--- src/rtl/rx_sfd_detect_pkg.sv ---
// Shared definitions for the MII receive preamble/SFD detector:
// state encoding, framing nibbles and the nibble-count width.
package rx_sfd_detect_pkg;

  typedef enum logic [1:0] {
    ST_IDLE = 2'd0,
    ST_PRE  = 2'd1,
    ST_DATA = 2'd2,
    ST_DROP = 2'd3
  } state_t;

  localparam logic [3:0] PRE_NIB = 4'h5;
  localparam logic [3:0] SFD_NIB = 4'hD;
  localparam int         CNT_W   = 12;

endpackage

--- src/rtl/rx_sfd_detect.sv ---
// MII receive preamble/SFD detector: strips the preamble, streams frame nibbles
// with an index, and flags framing, length and (with RX_ER_CHECK_EN) rx_er aborts.
module rx_sfd_detect
  import rx_sfd_detect_pkg::*;
#(
  parameter logic [3:0]       MIN_PRE = 4'd7,
  parameter logic [CNT_W-1:0] MAX_NIB = 12'd3036
) (
  input  logic             clk,
  input  logic             rst,
  input  logic             I_rx_dv,
  input  logic [3:0]       I_rxd,
  input  logic             I_rx_er,
  output logic             O_en_ck,
  output logic [3:0]       O_da_hf,
  output logic [CNT_W-1:0] O_rd_cnt,
  output logic             O_sfd_ok,
  output logic             O_pre_err,
  output logic             O_frm_end,
  output logic             O_len_err
);

  state_t           state_reg;
  logic [3:0]       pre_cnt_reg;
  logic             en_ck_reg;
  logic [3:0]       da_hf_reg;
  logic [CNT_W-1:0] rd_cnt_reg;
  logic             sfd_ok_reg;
  logic             pre_err_reg;
  logic             frm_end_reg;
  logic             len_err_reg;

  logic             rx_er_hit;
  logic [CNT_W-1:0] nib_idx;

`ifdef RX_ER_CHECK_EN
  assign rx_er_hit = I_rx_er;
`else
  logic unused_rx_er;
  assign rx_er_hit    = 1'b0;
  assign unused_rx_er = I_rx_er;
`endif

  // Index of the nibble on I_rxd: en_ck is low only before the first data nibble.
  assign nib_idx = en_ck_reg ? (rd_cnt_reg + CNT_W'(1)) : '0;

  always_ff @(posedge clk) begin
    if (rst) begin
      state_reg   <= ST_IDLE;
      pre_cnt_reg <= '0;
      en_ck_reg   <= 1'b0;
      da_hf_reg   <= '0;
      rd_cnt_reg  <= '0;
      sfd_ok_reg  <= 1'b0;
      pre_err_reg <= 1'b0;
      frm_end_reg <= 1'b0;
      len_err_reg <= 1'b0;
    end else begin
      sfd_ok_reg  <= 1'b0;
      pre_err_reg <= 1'b0;
      frm_end_reg <= 1'b0;
      len_err_reg <= 1'b0;
      case (state_reg)
        ST_IDLE: begin
          en_ck_reg   <= 1'b0;
          da_hf_reg   <= '0;
          rd_cnt_reg  <= '0;
          pre_cnt_reg <= '0;
          if (I_rx_dv) begin
            if (I_rxd == PRE_NIB) begin
              state_reg   <= ST_PRE;
              pre_cnt_reg <= 4'd1;
            end else begin
              state_reg   <= ST_DROP;
              pre_err_reg <= 1'b1;
            end
          end
        end
        ST_PRE: begin
          en_ck_reg  <= 1'b0;
          da_hf_reg  <= '0;
          rd_cnt_reg <= '0;
          if (!I_rx_dv) begin
            state_reg   <= ST_IDLE;
            pre_cnt_reg <= '0;
            pre_err_reg <= 1'b1;
          end else if (rx_er_hit) begin
            state_reg   <= ST_DROP;
            pre_cnt_reg <= '0;
            pre_err_reg <= 1'b1;
          end else if (I_rxd == PRE_NIB) begin
            if (pre_cnt_reg != 4'hF) begin
              pre_cnt_reg <= pre_cnt_reg + 4'd1;
            end
          end else if ((I_rxd == SFD_NIB) && (pre_cnt_reg >= MIN_PRE)) begin
            state_reg   <= ST_DATA;
            pre_cnt_reg <= '0;
            sfd_ok_reg  <= 1'b1;
          end else begin
            state_reg   <= ST_DROP;
            pre_cnt_reg <= '0;
            pre_err_reg <= 1'b1;
          end
        end
        ST_DATA: begin
          pre_cnt_reg <= '0;
          if (!I_rx_dv) begin
            state_reg   <= ST_IDLE;
            en_ck_reg   <= 1'b0;
            da_hf_reg   <= '0;
            rd_cnt_reg  <= '0;
            frm_end_reg <= 1'b1;
          end else if (rx_er_hit) begin
            state_reg   <= ST_DROP;
            en_ck_reg   <= 1'b0;
            da_hf_reg   <= '0;
            rd_cnt_reg  <= '0;
            len_err_reg <= 1'b1;
          end else begin
            en_ck_reg  <= 1'b1;
            da_hf_reg  <= I_rxd;
            rd_cnt_reg <= nib_idx;
            // Last allowed nibble is still delivered; the frame is cut after it.
            if (nib_idx == (MAX_NIB - CNT_W'(1))) begin
              state_reg   <= ST_DROP;
              len_err_reg <= 1'b1;
            end
          end
        end
        ST_DROP: begin
          en_ck_reg   <= 1'b0;
          da_hf_reg   <= '0;
          rd_cnt_reg  <= '0;
          pre_cnt_reg <= '0;
          if (!I_rx_dv) begin
            state_reg <= ST_IDLE;
          end
        end
        default: begin
          state_reg   <= ST_IDLE;
          en_ck_reg   <= 1'b0;
          da_hf_reg   <= '0;
          rd_cnt_reg  <= '0;
          pre_cnt_reg <= '0;
        end
      endcase
    end
  end

  assign O_en_ck   = en_ck_reg;
  assign O_da_hf   = da_hf_reg;
  assign O_rd_cnt  = rd_cnt_reg;
  assign O_sfd_ok  = sfd_ok_reg;
  assign O_pre_err = pre_err_reg;
  assign O_frm_end = frm_end_reg;
  assign O_len_err = len_err_reg;

endmodule
--- config.mk ---
export PLATFORM = ihp-sg13g2
export DESIGN_NAME = rx_sfd_detect
export DESIGN_NICKNAME = d
export VERILOG_FILES = /design/src/rtl/rx_sfd_detect_pkg.sv /design/src/rtl/rx_sfd_detect.sv
export SDC_FILE = /design/constraint.sdc
export NUM_CORES = 1
export LEC_CHECK = 0
export ABC_AREA = 1
export BUFFER_PORTS_ARGS = -buffer_cell sg13g2_buf_2
export CELL_PAD_IN_SITES_DETAIL_PLACEMENT = 1
export CELL_PAD_IN_SITES_GLOBAL_PLACEMENT = 1
export CORE_MARGIN = 24
export CORE_UTILIZATION = 25
export DETAILED_ROUTE_END_ITERATION = 8
export PLACE_DENSITY_LB_ADDON = 0.1
export SLEW_MARGIN = 20
export SYNTH_ARGS = -nofsm -noshare
export SYNTH_HDL_FRONTEND = slang
export SYNTH_SLANG_ARGS = --single-unit
--- constraint.sdc ---
create_clock -name clk -period 1.73 [get_ports clk]
set_input_delay 0.173 -clock clk [delete_from_list [all_inputs] [get_ports clk]]
set_output_delay 0.173 -clock clk [all_outputs]
set_load 0.05 [all_outputs]
# After elaboration in Yosys (flattened, before gate mapping)
# Index checks and enable logic that the tools add are counted.
# Widths: inputs -> output; s select.
# op_classes
n_addsub	2
n_lt_le_gt_ge	1
n_eq_ne	12
mux	31
bitwise	3
n_reduce_logical	8
# op_table
operator	count
$mux 12	2
$pmux 12 s2	1
$mux 4	4
$mux 2	7
$add 12x1->12 const B	1
$eq 12x12->1 const B	1
$mux 1	12
$pmux 4 s3	1
$ne 4x4->1 const B	2
$pmux 2 s4	1
$pmux 4 s2	1
$ne 3x3->1 const B	2
$reduce_or 3->1	2
$add 4x1->4 const B	1
$eq 2x2->1 const B	2
$eq 4x3->1 const B	1
$eq 4x4->1 const B	1
$ge 4x3->1 const B	1
$ne 2x2->1 const B	2
$pmux 1 s2	2
$reduce_and 4->1	1
$reduce_or 2->1	2
$reduce_or 4->1	1
$not 1->1	3
other kinds (3)	3
# word_totals
register_bits	27
in_bits	8

# Longest topological paths before layout
# Gate-level depths: netlist of the first run.
# depth
depth_word	6
ltp_mapped	15

# Least setup slack after synthesis of the first run
# Ideal clock, no wire load.
# synth_timing
kind	register to register
start	register rd_cnt_reg[0], in the netlist O_rd_cnt[0]
end	register state_reg[0]
setup_ns	0.119
arrival_time_ns	1.526
required_time_ns	1.611
slack_ns	0.085
path_stages_with_launch	12
path_buffers	0
cell_sequence	dfrbpq_1 > nand2_2 > nor3_2 > nand4_1 > nor3_2 > nand3_1 > xnor2_1 > nand4_1 > nand2_1 > nand2_1 > nand2_1 > nor2b_2
# synth_via
elab_chain_cells	5
# synth_rtl
item	line_no	rtl
start, declared	rx_sfd_detect.sv:27	logic [CNT_W-1:0] rd_cnt_reg;
start signal, assigned	rx_sfd_detect.sv:122	rd_cnt_reg <= nib_idx;
$add 12x1->12	rx_sfd_detect.sv:45	assign nib_idx = en_ck_reg ? (rd_cnt_reg + CNT_W'(1)) : '0;
$mux 12	rx_sfd_detect.sv:45	
$eq 12x12->1	rx_sfd_detect.sv:124	if (nib_idx == (MAX_NIB - CNT_W'(1))) begin
$ne 3x3->1 (no line)	-	
$reduce_and 4->1 (no line)	-	
end signal, assigned	rx_sfd_detect.sv:49	state_reg <= ST_IDLE;
end signal, assigned	rx_sfd_detect.sv:125	state_reg <= ST_DROP;
end signal, assigned	rx_sfd_detect.sv:136	state_reg <= ST_IDLE;
end, declared	rx_sfd_detect.sv:23	state_t state_reg;
# No other way between the ends.
# A chain may end at the register's enable or synchronous reset.

# Final worst setup path of the first run
# Same ends and word-level chain as after synthesis.

==> run metrics, run 1 <==
clk root buf buf_4; CTS tree done; CP max FO 5; # diodes 0; Peak VDD IR 5018 uV; DR DRC count 0; pins over their fanout limit 0; Core Util, Final 32.59%; WS Path Type flip-flop to flip-flop; flop and latch count out of synthesis 27; CP arrival 1.67 ns; sequential cell area 0.001326 mm2; IO Count 29; Largest register FFs 12; HPWL Detailed 3.865 mm; Overall Global Routing Usage 3.254%; final antenna-violating net count 0; area of the core 0.009208 mm2; port bufs 27; Site Rows 25; WL per Instance 21.59 um; top cell type's share of synthesized area 55.57%; Final nets 236; Cell Area, Synth 0.002380 mm2; Synth area leader dfrbpq_1; Routed WL 4.901 mm; P_sw 254.2 uW; Worst Setup End Kind flip-flop; Max-Cap Viols 0; crit path time final 1.585 ns; pwr/cell area 432.3 mW/mm2; TritonRoute pass-1 iters 4; Mean Syn Cell Area 15.46 um2; die height 145.6 um; Sw Ratio 19.59%; Clk pwr share 18.9%; later-pin clock latency in the skew report 0.20 ns; Clock Path Buffers 2; Clock transition at path regs 0.05 ns; ratio of cells with drive above 1 in the final layout 20.70%; register area share after synthesis 55.57%; max frequency 631.1 MHz; post-route cell area 0.003001 mm2; gr ovfl total 0; RSZ-0062 raised after global routing true; largest net degree at the start of global routing 9; Fill cells 688; Worst Path Required 1.81 ns; routability cong. 0.4746; Tapcell Cnt 0; worst slew pin tran 0.1897 ns; synthesis warning total 1; Layout Skew 0.003993 ns; final setup fails 0; initial detailed-routing violation count 68; vias per cell 4.863; count of cell types in the netlist 26; clk sinks 27; Logic pwr share 11.5%; sequential group share of total power 69.6%; crit share post-route 91.59%; Cell Int Power 1043 uW; Slew headroom 92.43%; vias in the first global route 1208; initial antenna violation count 0; H-tree depth 2; detailed-route via count 1104; cts bufs inserted 5; Fin. Hold Viols 0; area of the die 0.02119 mm2; initial core utilization 25.85%; Final Max Slew Viols 0; Leakage 0.3769 uW; placed inst area 0.002850 mm2; area of the multi-input gates 918.1 um2; Total Power 1297 uW; Synth area leaders dfrbpq_1 56%, nor2_1 7.3%, nand2_1 6.7%; run status completed; area added between synthesis and finish 26.07%; worst hold path type primary input to flip-flop; first-pass GRT wire length 7.603 mm; Gate Count Post-Synth 154; die width 145.6 um; hold_buf cts 0; Worst setup SP type flip-flop
-- power groups by stage --
stage | Clock, uW | Sequential [uW] | Combinational [uW]
finish | 245 | 903 | 150
global route | 289 | 904 | 169
CTS | 261 | 902 | 153
detailed placement | 0 | 915 | 152
global placement | 0 | 915 | 147
floorplan | 0 | 934 | 87.7
-- Yosys cell counts --
master	number
xnor2_1	1
a22oi_1	2
nand4_1	4
nand2_1	22
tiehi	1
nand3_1	9
nor2_2	2
nor2_1	24
buf_4	1
nor3_2	2
inv_2	2
nor4_1	2
nand2b_2	1
and2_1	1
nor2b_1	7
a21oi_1	3
nand3b_1	1
o21ai_1	4
a221oi_1	1
dfrbpq_1	27
nor3_1	12
nor2b_2	1
inv_1	19
nand2b_1	2
nand2_2	2
buf_1	1
-- worst paths after layout --
kind | from | to | slack [ns] | cells after the start
setup / recovery | O_rd_cnt[0] | state_reg[0] | 0.15 | 15
hold / removal | I_rx_dv | O_frm_end | 0.11 | 2
setup reg to reg | O_rd_cnt[0] | state_reg[0] | 0.15 | 15
hold reg to reg | pre_cnt_reg[1] | pre_cnt_reg[1] | 0.34 | 2
-- critical path: stages, from the launching register on --
cell      delay, ns
dfrbpq_1       0.20
buf_2          0.11
nand3_1        0.11
buf_1          0.09
nor3_2         0.08
a21oi_1        0.10
nor2_1         0.08
nand2_1        0.06
nor2_1         0.06
nand2_1        0.06
nor2_2         0.07
nand4_1        0.17
nand2_1        0.09
nand2_1        0.06
nand2_1        0.04
nor2b_2        0.09
-- layer usage --
metal | vias to the layer above | wire [um] | global-route usage (%)
Metal1 | 641 | - | -
Metal2 | 461 | 3075 | 9.091
Metal3 | 2 | 1807 | 4.471
Metal4 | 0 | 18 | 0
Metal5 | - | 0 | 0
-- per-stage QoR --
| step | setup TNS (ns) | hold slack (ns) | setup slack (ns) | std cells |
|---|---|---|---|---|
| final | 0 | 0.1131 | 0.1455 | 227 |
| after global routing | -0.05138 | 0.1031 | -0.05138 | 227 |
| after CTS | 0 | 0.1064 | 0.1077 | 219 |
| after detailed placement | 0 | 0.3249 | 0.1246 | 213 |
| after global placement | 0 | 0.3122 | 0.1727 | 213 |
| after floorplan | 0 | 0.2289 | 0.08528 | 180 |
-- cells by family (layout without fill, tap and decap cells) --
family,Yosys count,after routing,share of synthesized area (%)
AOI/OAI and AO/OA,10,10,4.189
buffers and inverters,23,70,5.869
other,1,27,0.3049
and+or+nand+nor,92,92,33.46
DFF,27,27,55.57
xor gates and xnor gates,1,1,0.6098
-- cell type report --
class | instances | share of cell area [%]
timing repair buffer | 43 | 12.15
multi-input combinational | 103 | 30.59
sequential | 27 | 44.20
clock buffer | 5 | 2.418
inverter | 21 | 3.930
clock inverter | 1 | 0.1814
tie | 27 | 6.530
-- layout by cell type, fill, tap and decap left out, drive strengths merged, types with 4 or more instances in the layout --
master / instances
tiehi: 27
o21ai: 4
nand3: 9
nand4: 4
dfrbpq: 27
buf: 48
nor2b: 8
inv: 22
nor3: 14
nor2: 26
nand2: 24
-- timing repair --
action	4_1_cts	5_1_grt
setup endpoints to repair	0	2
gates resized for setup	0	5
setup buffers	0	8
Note: power is estimated with default switching activity, not from simulation.
==> run 2: changes to the inputs <==
==> constraint.sdc (replaced) <==
create_clock -name clk -period 1.73 [get_ports clk]
set_input_delay 0.0865 -clock clk [delete_from_list [all_inputs] [get_ports clk]]
set_output_delay 0.0865 -clock clk [all_outputs]
set_load 0.05 [all_outputs]
==> run metrics, run 2 (synthesis results as in run 1) <==
H-tree depth 2 (unchanged); Metal4 WL 0 um (was 18 um); Clock Path Buffers 2 (unchanged); DR DRC count 0 (unchanged); hold_buf cts 0 (unchanged); Worst path slowest cell dfrbpq_1 (unchanged); Tapcell Cnt 0 (unchanged); pins over their fanout limit 0 (unchanged); initial antenna violation count 0 (unchanged); Total Power 1296 uW (was 1297 uW); Final nets 229 (was 236); WS Path Type flip-flop to flip-flop (unchanged); Largest register FFs 12 (unchanged); Fin Hold WS 0.03219 ns (was 0.1131 ns); Cell Chain, Critical Path buf_2 -> nand3_1 -> buf_1 -> nor3_2 -> a21oi_1 -> nor2_1 -> nand2_1 -> nor2_1 -> nand2_1 -> nor2_2 -> nand4_1 -> nand2_1 -> nand2_1 -> nand2_1 -> nor2b_2 (unchanged); clk sinks 27 (unchanged); port bufs 27 (unchanged); area of the core 0.009208 mm2 (unchanged); Slew headroom 92.23% (was 92.43%); max frequency 641.6 MHz (was 631.1 MHz); CP arrival 1.64 ns (was 1.67 ns); pwr/cell area 439.6 mW/mm2 (was 432.3 mW/mm2); Routed WL 4.772 mm (was 4.901 mm); final setup fails 0 (unchanged); largest net degree at the start of global routing 9 (unchanged); IO Count 29 (unchanged); ratio of cells with drive above 1 in the final layout 20.91% (was 20.70%); routability cong. 0.4755 (was 0.4746); crit share post-route 90.10% (was 91.59%); Max-Cap Viols 0 (unchanged); CP max FO 5 (unchanged); Worst setup SP type flip-flop (unchanged); clk root buf buf_4 (unchanged); later-pin clock latency in the skew report 0.20 ns (about the same); crit path time final 1.559 ns (was 1.585 ns); first-pass GRT wire length 7.531 mm (was 7.603 mm); cts bufs inserted 5 (unchanged); # diodes 0 (unchanged); gr ovfl total 0 (unchanged); Leakage 0.3764 uW (was 0.3769 uW); CTS tree done (unchanged); die height 145.6 um (unchanged); Worst Path Required 1.81 ns (about the same); cell mode on critical path nand2_1 (unchanged); WL per Instance 21.69 um (was 21.59 um); TritonRoute pass-1 iters 4 (unchanged); HPWL Detailed 3.875 mm (was 3.865 mm); vias in the first global route 1208 (unchanged); initial detailed-routing violation count 41 (was 68); vias per cell 4.968 (was 4.863); Fin. Hold Viols 0 (unchanged); post-route cell area 0.002948 mm2 (was 0.003001 mm2); Crit path max-delay family simple AND/OR/NAND/NOR gates (unchanged); Metal3 wire length 1.783 mm (was 1.807 mm); Worst Setup End Kind flip-flop (unchanged); Peak VDD IR 2809 uV (was 5018 uV); Site Rows 25 (unchanged); DRT Metal2 WL 2.988 mm (was 3.075 mm); final antenna-violating net count 0 (unchanged); initial core utilization 25.85% (unchanged); area added between synthesis and finish 23.86% (was 26.07%); most common cell after layout, fill and taps aside buf_2 (unchanged); worst hold path type primary input to flip-flop (unchanged); worst slew pin tran 0.1949 ns (was 0.1897 ns); Final Max Slew Viols 0 (unchanged); Layout Skew 0.005695 ns (was 0.003993 ns); run status completed (unchanged); crit path buf inv count 2 (unchanged); Overall Global Routing Usage 3.183% (was 3.254%); Clock transition at path regs 0.05 ns (about the same); detailed-route via count 1093 (was 1104); most frequent cells in the layout 29 x buf_2, 27 x tiehi, 26 x dfrbpq_1 (was 29 x buf_2, 27 x tiehi, 25 x dfrbpq_1); area of the die 0.02119 mm2 (unchanged); die width 145.6 um (unchanged); delay of the slowest cell on the worst path 0.20 ns (about the same); placed inst area 0.002836 mm2 (was 0.002850 mm2)
==> run 2: cell type report <==
| type | instances | area (um2) |
|---|---|---|
| Fill cell | 710 | 6260 |
| Sequential cell | 27 | 1325 |
| Multi-Input combinational cell | 103 | 918.1 |
| Timing Repair Buffer | 36 | 313.9 |
| Tie cell | 27 | 196.0 |
| Inverter | 21 | 117.9 |
| Clock buffer | 5 | 72.58 |
| Clock inverter | 1 | 5.443 |
==> run 2: power by group <==
| part | total, uW | switching [uW] | internal [uW] |
|---|---|---|---|
| combinational | 148 | 97.5 | 50.7 |
| sequential | 905 | 21.5 | 883 |
| clock | 243 | 134 | 109 |
| total | 1300 | 253 | 1040 |
==> run 2: final timing paths <==
| path | cells past startpoint | slack [ns] | from | endpoint |
|---|---|---|---|---|
| setup / recovery | 15 | 0.17 | O_rd_cnt[0] | state_reg[0] |
| hold / removal | 2 | 0.03 | I_rx_dv | O_frm_end |
| setup reg to reg | 15 | 0.17 | O_rd_cnt[0] | state_reg[0] |
| hold reg to reg | 2 | 0.34 | O_rd_cnt[1] | O_rd_cnt[1] |
==> run 2: stage by stage <==
step                      setup WS (ns)  TNS (ns)  util (%)  cells
final                            0.1713         0     32.02    220
after global routing           -0.03044  -0.03115     32.02    220
after CTS                        0.1085         0     31.65    217
after detailed placement         0.1271         0     30.80    211
after global placement           0.1500         0     30.80    211
after floorplan                 0.08528         0         -    180
==> run 2: routing by layer <==
metal / GRT usage (%) / up-vias / part of all wire (%)
Metal5: 0 / - / 0
Metal4: 0 / 0 / 0
Metal3: 4.619 / 0 / 37
Metal2: 8.578 / 469 / 63
Metal1: - / 624 / -
==> run 2: repair_timing <==
action,in CTS,in global routing
resized for setup,0,4
endpoints found under the setup margin,0,1
setup buffers,0,3
